File: config.mk
export PLATFORM = ihp-sg13g2
export DESIGN_NAME = pipeline_stage_buffer
export DESIGN_NICKNAME = d
export VERILOG_FILES = /design/src/rtl/pipeline_stage_buffer.sv
export SDC_FILE = /design/constraint.sdc
export NUM_CORES = 1
export LEC_CHECK = 0
export BUFFER_PORTS_ARGS = -buffer_cell sg13g2_buf_2
export CELL_PAD_IN_SITES_DETAIL_PLACEMENT = 2
export CELL_PAD_IN_SITES_GLOBAL_PLACEMENT = 2
export CORE_MARGIN = 25
export CORE_UTILIZATION = 34
export DETAILED_ROUTE_END_ITERATION = 16
export PLACE_DENSITY = 0.8
export SLEW_MARGIN = 20
export SYNTH_ARGS = -nofsm -noshare
export SYNTH_HDL_FRONTEND = slang
export SYNTH_SLANG_ARGS = --single-unit
File: constraint.sdc
create_clock -name clk -period 4.9 [get_ports clk]
set_input_delay 0.245 -clock clk [delete_from_list [all_inputs] [get_ports clk]]
set_output_delay 0.245 -clock clk [all_outputs]
set_load 0.005 [all_outputs]
File: src/rtl/pipeline_stage_buffer.sv
// pipeline_stage_buffer
//   Parametrised inter-stage pipeline register with a valid/ready handshake,
//   an optional two-entry skid buffer, a synchronous flush and a saturating
//   back-pressure cycle counter. All state updates happen on the falling
//   clock edge, matching the other pipeline registers of the core.
//
// Handshake: a payload moves upstream->buffer when up_valid_in & up_ready_out
//   and buffer->downstream when down_valid_out & down_ready_in, both sampled
//   at the falling clock edge. A presented payload is not retracted until it
//   is taken, and down_payload_out is held stable while stalled.
//
// Ports:
//   clk               stage clock (state updates on negedge)
//   reset             asynchronous, active-high reset
//   flush_in          synchronous flush, drops held and incoming entries
//   up_valid_in       upstream presents a payload
//   up_payload_in     upstream payload
//   up_ready_out      buffer can accept this cycle
//   down_valid_out    down_payload_out is valid
//   down_payload_out  head payload (NOP_PAYLOAD when empty)
//   down_ready_in     downstream accepts the head this cycle
//   occupancy_out     held entries: 0 EMPTY, 1 BUSY, 2 FULL (doubles as FSM state view)
//   stall_cycles_out  saturating count of back-pressured edges
module pipeline_stage_buffer #(
    parameter int                       PAYLOAD_WIDTH   = 128,
    parameter logic [PAYLOAD_WIDTH-1:0] NOP_PAYLOAD     = '0,
    parameter int                       SKID_ENABLE     = 1,
    parameter int                       STALL_CNT_WIDTH = 16
) (
    input  logic                       clk,
    input  logic                       reset,
    input  logic                       flush_in,
    input  logic                       up_valid_in,
    input  logic [PAYLOAD_WIDTH-1:0]   up_payload_in,
    output logic                       up_ready_out,
    output logic                       down_valid_out,
    output logic [PAYLOAD_WIDTH-1:0]   down_payload_out,
    input  logic                       down_ready_in,
    output logic [1:0]                 occupancy_out,
    output logic [STALL_CNT_WIDTH-1:0] stall_cycles_out
);

    typedef enum logic [1:0] {
        ST_EMPTY = 2'd0,
        ST_BUSY  = 2'd1,
        ST_FULL  = 2'd2
    } state_t;

    localparam logic [STALL_CNT_WIDTH-1:0] STALL_MAX = '1;
    localparam logic [STALL_CNT_WIDTH-1:0] STALL_ONE = {{(STALL_CNT_WIDTH-1){1'b0}}, 1'b1};

    state_t                     state;
    logic [PAYLOAD_WIDTH-1:0]   main_q;
    logic [PAYLOAD_WIDTH-1:0]   skid_q;
    logic                       valid_q;
    logic                       ready_q;
    logic [1:0]                 occ_q;
    logic [STALL_CNT_WIDTH-1:0] stall_q;

    logic push;
    logic pop;

    // With the skid buffer, ready is a flop (low only in FULL) so the
    // upstream path does not see down_ready_in combinationally. Without it,
    // a held entry can be replaced in the same cycle it is taken.
    assign up_ready_out = (SKID_ENABLE != 0) ? ready_q : (~valid_q | down_ready_in);

    assign push = up_valid_in & up_ready_out;
    assign pop  = valid_q & down_ready_in;

    assign down_valid_out   = valid_q;
    assign down_payload_out = main_q;
    assign occupancy_out    = occ_q;
    assign stall_cycles_out = stall_q;

    always_ff @(negedge clk or posedge reset) begin
        if (reset) begin
            state   <= ST_EMPTY;
            main_q  <= NOP_PAYLOAD;
            skid_q  <= NOP_PAYLOAD;
            valid_q <= 1'b0;
            ready_q <= 1'b1;
            occ_q   <= 2'd0;
            stall_q <= '0;
        end else begin
            // Back-pressure accounting is independent of flush: a stalled
            // head on the flush edge still counts.
            if (valid_q && !down_ready_in && (stall_q != STALL_MAX)) begin
                stall_q <= stall_q + STALL_ONE;
            end

            if (flush_in) begin
                state   <= ST_EMPTY;
                main_q  <= NOP_PAYLOAD;
                skid_q  <= NOP_PAYLOAD;
                valid_q <= 1'b0;
                ready_q <= 1'b1;
                occ_q   <= 2'd0;
            end else begin
                case (state)
                    ST_EMPTY: begin
                        if (push) begin
                            state   <= ST_BUSY;
                            main_q  <= up_payload_in;
                            valid_q <= 1'b1;
                            ready_q <= 1'b1;
                            occ_q   <= 2'd1;
                        end
                    end

                    ST_BUSY: begin
                        if (push && pop) begin
                            // Zero-bubble streaming: head replaced in place.
                            main_q <= up_payload_in;
                        end else if (push) begin
                            // Only reachable with the skid buffer: without it
                            // ready is low whenever the head is stalled.
                            state   <= ST_FULL;
                            skid_q  <= up_payload_in;
                            ready_q <= 1'b0;
                            occ_q   <= 2'd2;
                        end else if (pop) begin
                            state   <= ST_EMPTY;
                            main_q  <= NOP_PAYLOAD;
                            valid_q <= 1'b0;
                            occ_q   <= 2'd0;
                        end
                    end

                    ST_FULL: begin
                        // ready is low here, so only a pop can happen.
                        if (pop) begin
                            state   <= ST_BUSY;
                            main_q  <= skid_q;
                            skid_q  <= NOP_PAYLOAD;
                            ready_q <= 1'b1;
                            occ_q   <= 2'd1;
                        end
                    end

                    default: begin
                        state   <= ST_EMPTY;
                        main_q  <= NOP_PAYLOAD;
                        skid_q  <= NOP_PAYLOAD;
                        valid_q <= 1'b0;
                        ready_q <= 1'b1;
                        occ_q   <= 2'd0;
                    end
                endcase
            end
        end
    end

endmodule

File: ihp-sg13g2_excerpts/config.mk
# From ihp-sg13g2/config.mk (excerpt)
# A value set with ?= is a default, which the design's own settings replace.
export DONT_USE_CELLS += \
sg13g2_lgcp_1 \
sg13g2_sighold \
sg13g2_slgcp_1 \
sg13g2_dfrbp_2
export MIN_ROUTING_LAYER    ?= Metal2
export MAX_ROUTING_LAYER    ?= Metal5
File: ihp-sg13g2_excerpts/tech.lef
# From ihp-sg13g2/lef/sg13g2_tech.lef (excerpt)
LAYER Metal2
  TYPE ROUTING ;
  DIRECTION VERTICAL ;
  PITCH 0.48 ;
  WIDTH 0.20 ;
END Metal2
LAYER Metal3
  TYPE ROUTING ;
  DIRECTION HORIZONTAL ;
  PITCH 0.42 ;
  WIDTH 0.20 ;
END Metal3
LAYER Metal4
  TYPE ROUTING ;
  DIRECTION VERTICAL ;
  PITCH 0.48 ;
  WIDTH 0.20 ;
END Metal4
LAYER Metal5
  TYPE ROUTING ;
  DIRECTION HORIZONTAL ;
  PITCH 0.42 ;
  WIDTH 0.20 ;
END Metal5
# From ihp-sg13g2/lef/sg13g2_stdcell.lef (excerpt)
SITE CoreSite
  CLASS CORE ;
  SIZE 0.48 BY 3.78 ;
END CoreSite
File: ihp-sg13g2_excerpts/setRC.tcl
# From ihp-sg13g2/setRC.tcl (excerpt)
# Resistance in kohm and capacitance in pF, per um of wire. Final timing uses extracted values instead.
set_layer_rc -layer Metal2 -resistance 2.53519E-03 -capacitance 1.69121E-04
set_layer_rc -layer Metal3 -resistance 1.54329E-03 -capacitance 1.82832E-04
set_layer_rc -layer Metal4 -resistance 6.31424E-04 -capacitance 1.66454E-04
set_layer_rc -layer Metal5 -resistance 6.84051E-04 -capacitance 8.57431E-05
set_wire_rc -signal -resistance 2.07259E-03 -capacitance 1.73072E-04
set_wire_rc -clock -resistance 2.48603E-03 -capacitance 1.44812E-04
File: ihp-sg13g2_excerpts/cells.lib
/* An excerpt, not the whole library; the values are those that the flow read. Cells: for some kinds
   of gate, the type with the most total area after synthesis of the first run. Everything else is
   left out. */
/* ihp-sg13g2/lib/sg13g2_stdcell_typ_1p20V_25C.lib */
library (sg13g2_stdcell_typ_1p20V_25C) {
  delay_model : table_lookup;
  capacitive_load_unit (1,pf);
  leakage_power_unit : "1pW";
  time_unit : "1ns";
  voltage_unit : "1V";
  input_threshold_pct_fall : 50;
  input_threshold_pct_rise : 50;
  nom_temperature : 25;
  nom_voltage : 1.2;
  output_threshold_pct_fall : 50;
  output_threshold_pct_rise : 50;
  slew_lower_threshold_pct_fall : 20;
  slew_lower_threshold_pct_rise : 20;
  slew_upper_threshold_pct_fall : 80;
  slew_upper_threshold_pct_rise : 80;
  operating_conditions (sg13g2_stdcell_typ_1p20V_25C) {
    process : 1;
    temperature : 25;
    voltage : 1.2;
  }
  cell (sg13g2_dfrbpq_1) {
    area : 48.9888;
    cell_leakage_power : 510.516;
    pin (Q) {
      direction : "output";
      function : "IQ";
    }
    pin (CLK) {
      direction : "input";
      capacitance : 0.00276968;
    }
    pin (D) {
      direction : "input";
      capacitance : 0.00141962;
    }
    pin (RESET_B) {
      direction : "input";
      capacitance : 0.00508666;
    }
    ff (IQ,IQN) {
      clear : "RESET_B'";
      clocked_on : "CLK";
      next_state : "D";
    }
  }
  cell (sg13g2_mux2_1) {
    area : 18.144;
    cell_leakage_power : 246.339;
    pin (X) {
      direction : "output";
      function : "(!S*A0)+(S*A1)";
    }
    pin (A0) {
      direction : "input";
      capacitance : 0.00278055;
    }
    pin (A1) {
      direction : "input";
      capacitance : 0.00288461;
    }
    pin (S) {
      direction : "input";
      capacitance : 0.00505031;
    }
  }
  cell (sg13g2_o21ai_1) {
    area : 9.072;
    cell_leakage_power : 126.64;
    pin (Y) {
      direction : "output";
      function : "!((A1+A2)*B1)";
    }
    pin (A1) {
      direction : "input";
      capacitance : 0.00337155;
    }
    pin (A2) {
      direction : "input";
      capacitance : 0.0033406;
    }
    pin (B1) {
      direction : "input";
      capacitance : 0.00320963;
    }
  }
}
Cells and area after synthesis of the first run, for the excerpt's cell types
Cells by type
  dfrbpq_1: number 276, area 13520.9 um2
  o21ai_1: number 263, area 2385.9 um2
  mux2_1: number 130, area 2358.7 um2
  types not in the excerpt (30): number 710, area 6308.6 um2
  all cells: number 1379, area 24574.2 um2

==> out/qor.txt, run 1 <==
status -> finished, final reports clean
Final ANT Viol Nets -> 0
chip height -> 319 um
largest net degree at the start of global routing -> 9
IO Pins -> 281
startpoint class of the critical path -> input port
initial core utilization -> 34.6%
Place WS -> 0.633 ns
first-pass GRT wire length -> 106000 um
Crit Path Max Fanout -> 8
WP data arrival -> 1.74 ns
vias in the first global route -> 13400
Tap Count -> 0
ant diodes -> 0
setup violators final -> 0
residual DRC count -> 0
Worst EP required -> 2.69 ns
clock skew -> 0.0208 ns
CP Capture Type -> register
initial antenna violation count -> 0
mean area per synthesized cell -> 17.8 um^2
register area share after synthesis -> 55.0%
H-tree depth -> 3
area of the mapped netlist -> 24600 um^2
via/cell ratio -> 5.82
Pint -> 5.15 mW
Leak -> 2650 nW
area grow syn2layout -> 23.7%
Metal4 wire len -> 656 um
Port Buf Inserts -> 280
Max rail drop VDD -> 0.00552 V
combinational cell fraction of total power -> 10.2%
Hold/Removal Path Class -> register to register
total wire length -> 70900 um
DRT Pass-1 Iters -> 4
Die Wd -> 319 um
Cell variety after synth -> 33
CTS tree -> done
GRT Total Usage -> 8.92%
Die Area -> 102000 um^2
nets@finish -> 2202
Rows -> 70
Sw Share -> 23.5%
Num CTS Buffers -> 44
initial DRC count -> 595
Final WS setup -> 0.945 ns
Clock Sinks -> 276
Worst-Margin Slew -> 0.290 ns
DP HPWL -> 51100 um
most frequent cells in the layout -> 409 x inv_1, 285 x buf_2, 276 x dfrbpq_1, 265 x nand2_1, 263 x o21ai_1
via count -> 12100
RSZ-0062 raised after global routing -> no
clock transition at the registers of the reported paths -> 0.03 ns
Metal2 WL -> 38700 um
Synth Register Bits -> 276
max_slew headroom -> 88.4%
critical path type -> input port to register
grt ovf -> 0
Sw Pwr -> 1.59 mW
Post-DP Area -> 26900 um^2
routability cong. -> 0.548
most common cell after layout, fill and taps aside -> inv_1
total negative setup slack -> 0 ns
post-synthesis cell count -> 1379
clock latency on the worst-skew pair -> 0.37 ns
Primary FF master, synth -> dfrbpq_1
clk buf depth -> 3
clock network power share -> 38.8%
clock root buffer -> buf_8
yosys warns -> 1
maxcap violations -> 0
Resize count post-CTS -> 0
reg-to-reg setup timing slack -> 3.02 ns
CTS Hold Bufs -> 0
pins over their fanout limit -> 0
Synthesized Nets -> 1512
Pwr Density -> 222 nW/um^2
final number of max-transition violations -> 0
DR WL Metal3 -> 31500 um
WL per Instance -> 34.2 um
sequential share of power -> 50.9%
core area -> 71000 um^2
# Post-CTS Setup Buffers -> 0
count of final hold-check violations -> 0
share of cells above drive strength 1 -> 16.8%
design area -> 30400 um^2
## critical path, cell delays in order
cell,delay (ns)
buf_2,0.09
nor2_2,0.12
buf_1,0.24
buf_1,0.23
buf_1,0.21
buf_1,0.22
nand2_1,0.12
o21ai_1,0.14
mux2_1,0.13
## stage by stage
stage / cells / power, mW / utilization (%) / hold WS [ns]
after global routing: 2073 / 7.04 / 42.8 / 0.312
after detailed placement: 1748 / 4.39 / 37.8 / 0.289
after global placement: 1748 / 4.36 / 37.8 / 0.286
after CTS: 2073 / 6.74 / 42.8 / 0.300
final: 2073 / 6.74 / 42.8 / 0.298
after floorplan: 1379 / 4.11 / - / 0.276
## layout make-up
class | instances | area, um^2
fillers | 4719 | 40600
clock buffers | 49 | 2030
repair buffers | 477 | 4020
flip-flops and latches | 276 | 13500
multi-input cells | 859 | 8570
clock inverters | 277 | 1510
inverters | 135 | 742
## routing by layer
| metal | global-route usage [%] | part of all wire, % | up-vias |
|---|---|---|---|
| Metal1 | - | - | 6186 |
| Metal5 | 0 | 0 | - |
| Metal2 | 22.4 | 55 | 5796 |
| Metal3 | 14.1 | 44 | 92 |
| Metal4 | 0.0830 | 0.93 | 0 |
## registers in the layout, indices dropped and copies added, names as in the netlist
name              cells
skid_q              128
down_payload_out    128
down_valid_out        1
occupancy_out         2
up_ready_out          1
stall_cycles_out     16
## logic make-up (layout without fill, tap and decap cells)
family | count (synthesis) | in the layout | synth area share (%)
buf+inv | 244 | 938 | 10.1
simple gates | 446 | 446 | 14.7
compound gates | 278 | 278 | 10.3
xor+xnor | 4 | 4 | 0.236
mux | 131 | 131 | 9.68
flops | 276 | 276 | 55.0
## synthesized netlist by cell type, types with 6 or more instances
library cell	instances	share of area, %
nand3_1	137	5.1
a21oi_1	12	0.44
mux2_1	130	9.6
nor2_1	10	0.30
buf_4	30	1.8
nand2_1	265	7.8
and2_1	6	0.22
buf_2	51	1.9
buf_8	9	0.86
buf_16	13	2.4
dfrbpq_1	276	55
nand4_1	7	0.31
o21ai_1	263	9.7
inv_1	135	3.0
## power groups by stage
stage               logic (mW)  clock network [mW]  registers (mW)
floorplan                0.442               0.241            3.43
global placement         0.670               0.241            3.45
detailed placement       0.692               0.241            3.45
CTS                      0.703                2.60            3.44
global route             0.760                2.83            3.45
finish                   0.689                2.62            3.43
## path summary, 6_finish.rpt
| path | startpoint | end | depth (start not counted) |
|---|---|---|---|
| min in group asynchronous | reset | skid_q[120] | 3 |
| worst min register to register | skid_q[55] | skid_q[55] | 2 |
| worst max register to register | occupancy_out[1] | down_payload_out[111] | 9 |
| max in group asynchronous | reset | skid_q[112] | 5 |
| worst min-delay path | skid_q[55] | skid_q[55] | 2 |
| worst max-delay path | flush_in | down_payload_out[26] | 9 |
(Power assumes the default switching activity.)
==> run 2: changes to the inputs <==
--- a/config.mk
+++ b/config.mk
@@ -9,9 +9,9 @@
 export CELL_PAD_IN_SITES_DETAIL_PLACEMENT = 2
 export CELL_PAD_IN_SITES_GLOBAL_PLACEMENT = 2
 export CORE_MARGIN = 25
-export CORE_UTILIZATION = 34
+export CORE_UTILIZATION = 37
 export DETAILED_ROUTE_END_ITERATION = 16
-export PLACE_DENSITY = 0.8
+export PLACE_DENSITY = 0.83
 export SLEW_MARGIN = 20
 export SYNTH_ARGS = -nofsm -noshare
 export SYNTH_HDL_FRONTEND = slang
==> constraint.sdc (replaced) <==
create_clock -name clk -period 4.1 [get_ports clk]
set_input_delay 0.205 -clock clk [delete_from_list [all_inputs] [get_ports clk]]
set_output_delay 0.205 -clock clk [all_outputs]
set_load 0.005 [all_outputs]
==> out/qor.txt, run 2 (synthesized netlist as in run 1, its figures left out) <==
clk buf depth -> 3 (unchanged)
clock transition at the registers of the reported paths -> 0.03 ns (about the same)
via/cell ratio -> 6.01 (was 5.82)
total negative setup slack -> 0 ns (unchanged)
WP data arrival -> 1.52 ns (was 1.74 ns)
CP max stage delay -> 0.30 ns (was 0.24 ns)
initial DRC count -> 661 (was 595)
Die Wd -> 308 um (was 319 um)
maxcap violations -> 0 (unchanged)
Hold Crit Depth -> 2 (unchanged)
area grow syn2layout -> 24.9% (was 23.7%)
CP Cell Sequence -> buf_2, nor2b_2, a21oi_1, o21ai_1, buf_4, buf_1, buf_1, o21ai_1 (was buf_2, nor2_2, buf_1, buf_1, buf_1, buf_1, nand2_1, o21ai_1, mux2_1)
first-pass GRT wire length -> 112000 um (was 106000 um)
startpoint class of the critical path -> input port (unchanged)
Final WS setup -> 0.739 ns (was 0.945 ns)
final number of max-transition violations -> 0 (unchanged)
Hold/Removal Path Class -> register to register (unchanged)
nets@finish -> 2222 (was 2202)
initial antenna violation count -> 0 (unchanged)
CTS Hold Bufs -> 0 (unchanged)
IO Pins -> 281 (unchanged)
reg-to-reg setup timing slack -> 2.12 ns (was 3.02 ns)
chip height -> 308 um (was 319 um)
largest net degree at the start of global routing -> 9 (unchanged)
clock root buffer -> buf_8 (unchanged)
DP HPWL -> 52200 um (was 51100 um)
CTS tree -> done (unchanged)
Clock Sinks -> 276 (unchanged)
vias in the first global route -> 13800 (was 13400)
most frequent cells in the layout -> 409 x inv_1, 304 x buf_2, 276 x dfrbpq_1, 265 x nand2_1, 263 x o21ai_1 (was 409 x inv_1, 285 x buf_2, 276 x dfrbpq_1, 265 x nand2_1, 263 x o21ai_1)
Rows -> 67 (was 70)
most common cell after layout, fill and taps aside -> inv_1 (unchanged)
max_slew headroom -> 84.3% (was 88.4%)
Hold EP -> skid_q[63] (was skid_q[55])
critical path type -> input port to register (unchanged)
Final ANT Viol Nets -> 0 (unchanged)
hold_sp -> skid_q[63] (was skid_q[55])
DRT Pass-1 Iters -> 4 (unchanged)
clock skew -> 0.0308 ns (was 0.0208 ns)
total wire length -> 75100 um (was 70900 um)
grt ovf -> 0 (unchanged)
filler instances -> 4156 (was 4719)
Max rail drop VDD -> 0.00907 V (was 0.00552 V)
Leak -> 2290 nW (was 2650 nW)
Tap Count -> 0 (unchanged)
pins over their fanout limit -> 0 (unchanged)
via count -> 12600 (was 12100)
residual DRC count -> 0 (unchanged)
Die Area -> 94700 um^2 (was 102000 um^2)
Num CTS Buffers -> 44 (unchanged)
clock latency on the worst-skew pair -> 0.36 ns (was 0.37 ns)
RSZ-0062 raised after global routing -> no (unchanged)
Reg2Reg Depth -> 9 (unchanged)
cell at the slowest stage of the critical path -> o21ai_1 (was buf_1)
count of final hold-check violations -> 0 (unchanged)
Metal2 GRT Util -> 26.4% (was 22.4%)
Pwr Density -> 265 nW/um^2 (was 222 nW/um^2)
R2R Path Start -> occupancy_out[1] (unchanged)
Metal4 usage -> 0% (was 0.0830%)
ant diodes -> 0 (unchanged)
Resize count post-CTS -> 0 (unchanged)
WL per Instance -> 35.9 um (was 34.2 um)
initial core utilization -> 37.8% (was 34.6%)
busiest grt layer -> Metal2 (unchanged)
Crit Path Max Fanout -> 7 (was 8)
r2r endpoint -> down_payload_out[126] (was down_payload_out[111])
GRT Total Usage -> 10.2% (was 8.92%)
Place WS -> 0.434 ns (was 0.633 ns)
Port Buf Inserts -> 280 (unchanged)
# Post-CTS Setup Buffers -> 0 (unchanged)
routability cong. -> 0.553 (was 0.548)
GRT Metal3 Usage -> 15.6% (was 14.1%)
core area -> 65000 um^2 (was 71000 um^2)
Worst EP required -> 2.26 ns (was 2.69 ns)
share of cells above drive strength 1 -> 18.1% (was 16.8%)
status -> finished, final reports clean (unchanged)
H-tree depth -> 3 (unchanged)
CP Capture Type -> register (unchanged)
setup violators final -> 0 (unchanged)
Worst-Margin Slew -> 0.394 ns (was 0.290 ns)
total power -> 8.13 mW (was 6.74 mW)
-- run 2: cell type report --
class	count	area [um^2]	share of cell area [%]
Clock buffer	49	2030	6.60
Multi-Input combinational cell	859	8570	27.9
Timing Repair Buffer	497	4310	14.0
Inverter	135	742	2.42
Sequential cell	276	13500	44.1
Clock inverter	277	1510	4.93
-- run 2: worst max-delay path by stage --
stage / from / end / slack, ns
2_1_floorplan: reset / down_payload_out[0] / 0.43
6_report: up_valid_in / skid_q[19] / 0.74
3_5_place_dp: up_valid_in / skid_q[24] / 0.43
4_1_cts: down_ready_in / down_payload_out[58] / 0.74
5_1_grt: up_valid_in / skid_q[19] / 0.65
3_3_place_gp: up_valid_in / skid_q[16] / 0.48
-- run 2: metrics by stage --
step	std cells	hold slack [ns]	instance area (um^2)	utilization, %
3_3_place_gp	1768	0.286	27200	41.7
2_1_floorplan	1379	0.276	24600	-
3_5_place_dp	1768	0.289	27200	41.7
5_1_grt	2093	0.311	30700	47.2
4_1_cts	2093	0.299	30700	47.2
6_report	2093	0.298	30700	47.2
-- run 2: worst max-delay path, delay by kind of cell --
family | cells | cell delay (ns)
simple gates | 1 | 0.14
compound gates | 3 | 0.49
buf+inv | 4 | 0.68
-- run 2: routing by layer --
| metal | routed length [um] | part of all wire [%] | up-vias |
|---|---|---|---|
| Metal5 | 0 | 0 | - |
| Metal4 | 1120 | 1.5 | 0 |
| Metal3 | 32300 | 43 | 193 |
| Metal2 | 41600 | 55 | 6169 |
| Metal1 | - | - | 6221 |
-- run 2: report_power, final --
| part | switching, mW | internal [mW] |
|---|---|---|
| Clock | 1.36 | 1.79 |
| Combinational | 0.476 | 0.394 |
| Sequential | 0.117 | 3.99 |
| Total | 1.95 | 6.17 |
==> run 3: changes to the inputs <==
--- a/config.mk
+++ b/config.mk
@@ -9,9 +9,9 @@
 export CELL_PAD_IN_SITES_DETAIL_PLACEMENT = 2
 export CELL_PAD_IN_SITES_GLOBAL_PLACEMENT = 2
 export CORE_MARGIN = 25
-export CORE_UTILIZATION = 37
+export CORE_UTILIZATION = 34
 export DETAILED_ROUTE_END_ITERATION = 16
-export PLACE_DENSITY = 0.83
+export PLACE_DENSITY = 0.8
 export SLEW_MARGIN = 20
 export SYNTH_ARGS = -nofsm -noshare
 export SYNTH_HDL_FRONTEND = slang
==> constraint.sdc (replaced) <==
create_clock -name clk -period 3.06 [get_ports clk]
set_input_delay 0.153 -clock clk [delete_from_list [all_inputs] [get_ports clk]]
set_output_delay 0.153 -clock clk [all_outputs]
set_load 0.005 [all_outputs]
==> out/qor.txt, run 3 (synthesized netlist as in run 1, its figures left out) <==
Clock Sinks -> 276 (unchanged)
Max rail drop VDD -> 0.00681 V (was 0.00907 V)
Worst EP required -> 1.76 ns (was 2.26 ns)
total negative setup slack -> 0 ns (unchanged)
vias in the first global route -> 13700 (was 13800)
initial core utilization -> 34.6% (was 37.8%)
GRT Total Usage -> 9.14% (was 10.2%)
IO Pins -> 281 (unchanged)
Crit Path Max Fanout -> 8 (was 7)
Port Buf Inserts -> 280 (unchanged)
Num CTS Buffers -> 44 (unchanged)
residual DRC count -> 0 (unchanged)
Final ANT Viol Nets -> 0 (unchanged)
WHS -> 0.297 ns (was 0.298 ns)
via/cell ratio -> 5.79 (was 6.01)
Buf/Inv on CP -> 4 (unchanged)
core area -> 71000 um^2 (was 65000 um^2)
initial antenna violation count -> 0 (unchanged)
CP Cell Sequence -> buf_2, nand2b_1, nand3_1, a21oi_2, buf_8, buf_4, buf_1, mux2_1 (was buf_2, nor2b_2, a21oi_1, o21ai_1, buf_4, buf_1, buf_1, o21ai_1)
Leak -> 2630 nW (was 2290 nW)
clock latency on the worst-skew pair -> 0.37 ns (was 0.36 ns)
RSZ-0062 raised after global routing -> no (unchanged)
clock transition at the registers of the reported paths -> 0.02 ns (was 0.03 ns)
cell at the slowest stage of the critical path -> mux2_1 (was o21ai_1)
pins over their fanout limit -> 0 (unchanged)
nets@finish -> 2234 (was 2222)
Rows -> 70 (was 67)
area grow syn2layout -> 26.4% (was 24.9%)
Hold/Removal Path Class -> register to register (unchanged)
setup violators final -> 0 (unchanged)
most frequent cells in the layout -> 409 x inv_1, 309 x buf_2, 276 x dfrbpq_1, 265 x nand2_1, 263 x o21ai_1 (was 409 x inv_1, 304 x buf_2, 276 x dfrbpq_1, 265 x nand2_1, 263 x o21ai_1)
clock skew -> 0.0304 ns (was 0.0308 ns)
maxcap violations -> 0 (unchanged)
crit-path leading delay family -> buffers and inverters (unchanged)
WP data arrival -> 1.27 ns (was 1.52 ns)
chip height -> 319 um (was 308 um)
initial DRC count -> 552 (was 661)
grt ovf -> 0 (unchanged)
max layer used -> Metal4 (unchanged)
startpoint class of the critical path -> input port (unchanged)
status -> finished, final reports clean (unchanged)
Metal2 WL -> 39700 um (was 41600 um)
CTS Hold Bufs -> 0 (unchanged)
clk buf depth -> 3 (unchanged)
Util after Layout -> 43.7% (was 47.2%)
final number of max-transition violations -> 0 (unchanged)
total wire length -> 72700 um (was 75100 um)
DR WL Metal3 -> 32200 um (was 32300 um)
most common cell after layout, fill and taps aside -> inv_1 (unchanged)
max_slew headroom -> 89.8% (was 84.3%)
routability cong. -> 0.554 (was 0.553)
first-pass GRT wire length -> 108000 um (was 112000 um)
WL per Instance -> 34.5 um (was 35.9 um)
Die Wd -> 319 um (was 308 um)
via count -> 12200 (was 12600)
share of cells above drive strength 1 -> 19.0% (was 18.1%)
count of final hold-check violations -> 0 (unchanged)
Resize count post-CTS -> 0 (unchanged)
clock root buffer -> buf_8 (unchanged)
critical path type -> input port to register (unchanged)
CP Capture Type -> register (unchanged)
Tap Count -> 0 (unchanged)
largest net degree at the start of global routing -> 9 (unchanged)
DP HPWL -> 52000 um (was 52200 um)
Pwr Density -> 350 nW/um^2 (was 265 nW/um^2)
Die Area -> 102000 um^2 (was 94700 um^2)
CTS tree -> done (unchanged)
DRT Pass-1 Iters -> 4 (unchanged)
total power -> 10.9 mW (was 8.13 mW)
ant diodes -> 0 (unchanged)
# Post-CTS Setup Buffers -> 0 (unchanged)
CP max stage delay -> 0.23 ns (was 0.30 ns)
H-tree depth -> 3 (unchanged)
Metal4 wire len -> 736 um (was 1120 um)
Worst-Margin Slew -> 0.256 ns (was 0.394 ns)
[run 3: changes by cell type in the layout (fill, tap and decap cells not counted)]
cell,before,now
buf_8,15,30
buf_1,180,169
buf_2,304,309
buf_4,7,10
inv_4,2,1
inv_8,0,1
[run 3: routing by layer]
| metal | track usage, % | vias up |
|---|---|---|
| Metal5 | 0 | - |
| Metal4 | 0.0581 | 0 |
| Metal3 | 14.5 | 135 |
| Metal2 | 22.8 | 5825 |
| Metal1 | - | 6232 |
[run 3: area by class of cell]
| cell class | instances | area [um^2] |
|---|---|---|
| repair buffers | 509 | 4670 |
| multi-input cells | 859 | 8570 |
| inverters | 135 | 749 |
| flip-flops and latches | 276 | 13500 |
| fillers | 4696 | 39900 |
| clock inverters | 277 | 1510 |
| clock buffers | 49 | 2030 |
[run 3: power by group]
group	switching (mW)	total (mW)	internal [mW]
clock	1.79	4.19	2.40
combinational	0.627	1.19	0.559
sequential	0.154	5.50	5.34
[run 3: worst paths after layout]
path                                        from               endpoint  slack [ns]  depth (start not counted)
worst min-delay path                 skid_q[115]            skid_q[115]        0.30                          2
worst min register to register       skid_q[115]            skid_q[115]        0.30                          2
min in group asynchronous                  reset   down_payload_out[49]        1.69                          3
worst max register to register  occupancy_out[1]   down_payload_out[16]        1.14                          8
worst max-delay path                 up_valid_in  down_payload_out[127]        0.48                          8
max in group asynchronous                  reset             skid_q[66]        0.86                          5
[run 3: worst min-delay path, cell delays in order (launching register included)]
cell and delay, ns:
dfrbpq_1 0.17, inv_1 0.03, o21ai_1 0.05
[run 3: metrics by stage]
| stage | std cells | cell area, um^2 | worst slack [ns] |
|---|---|---|---|
| after floorplan | 1379 | 24600 | 0.568 |
| after global placement | 1780 | 27500 | 0.224 |
| after detailed placement | 1780 | 27500 | 0.148 |
| after CTS | 2105 | 31100 | 0.514 |
| after global routing | 2105 | 31100 | 0.462 |
| final | 2105 | 31100 | 0.485 |
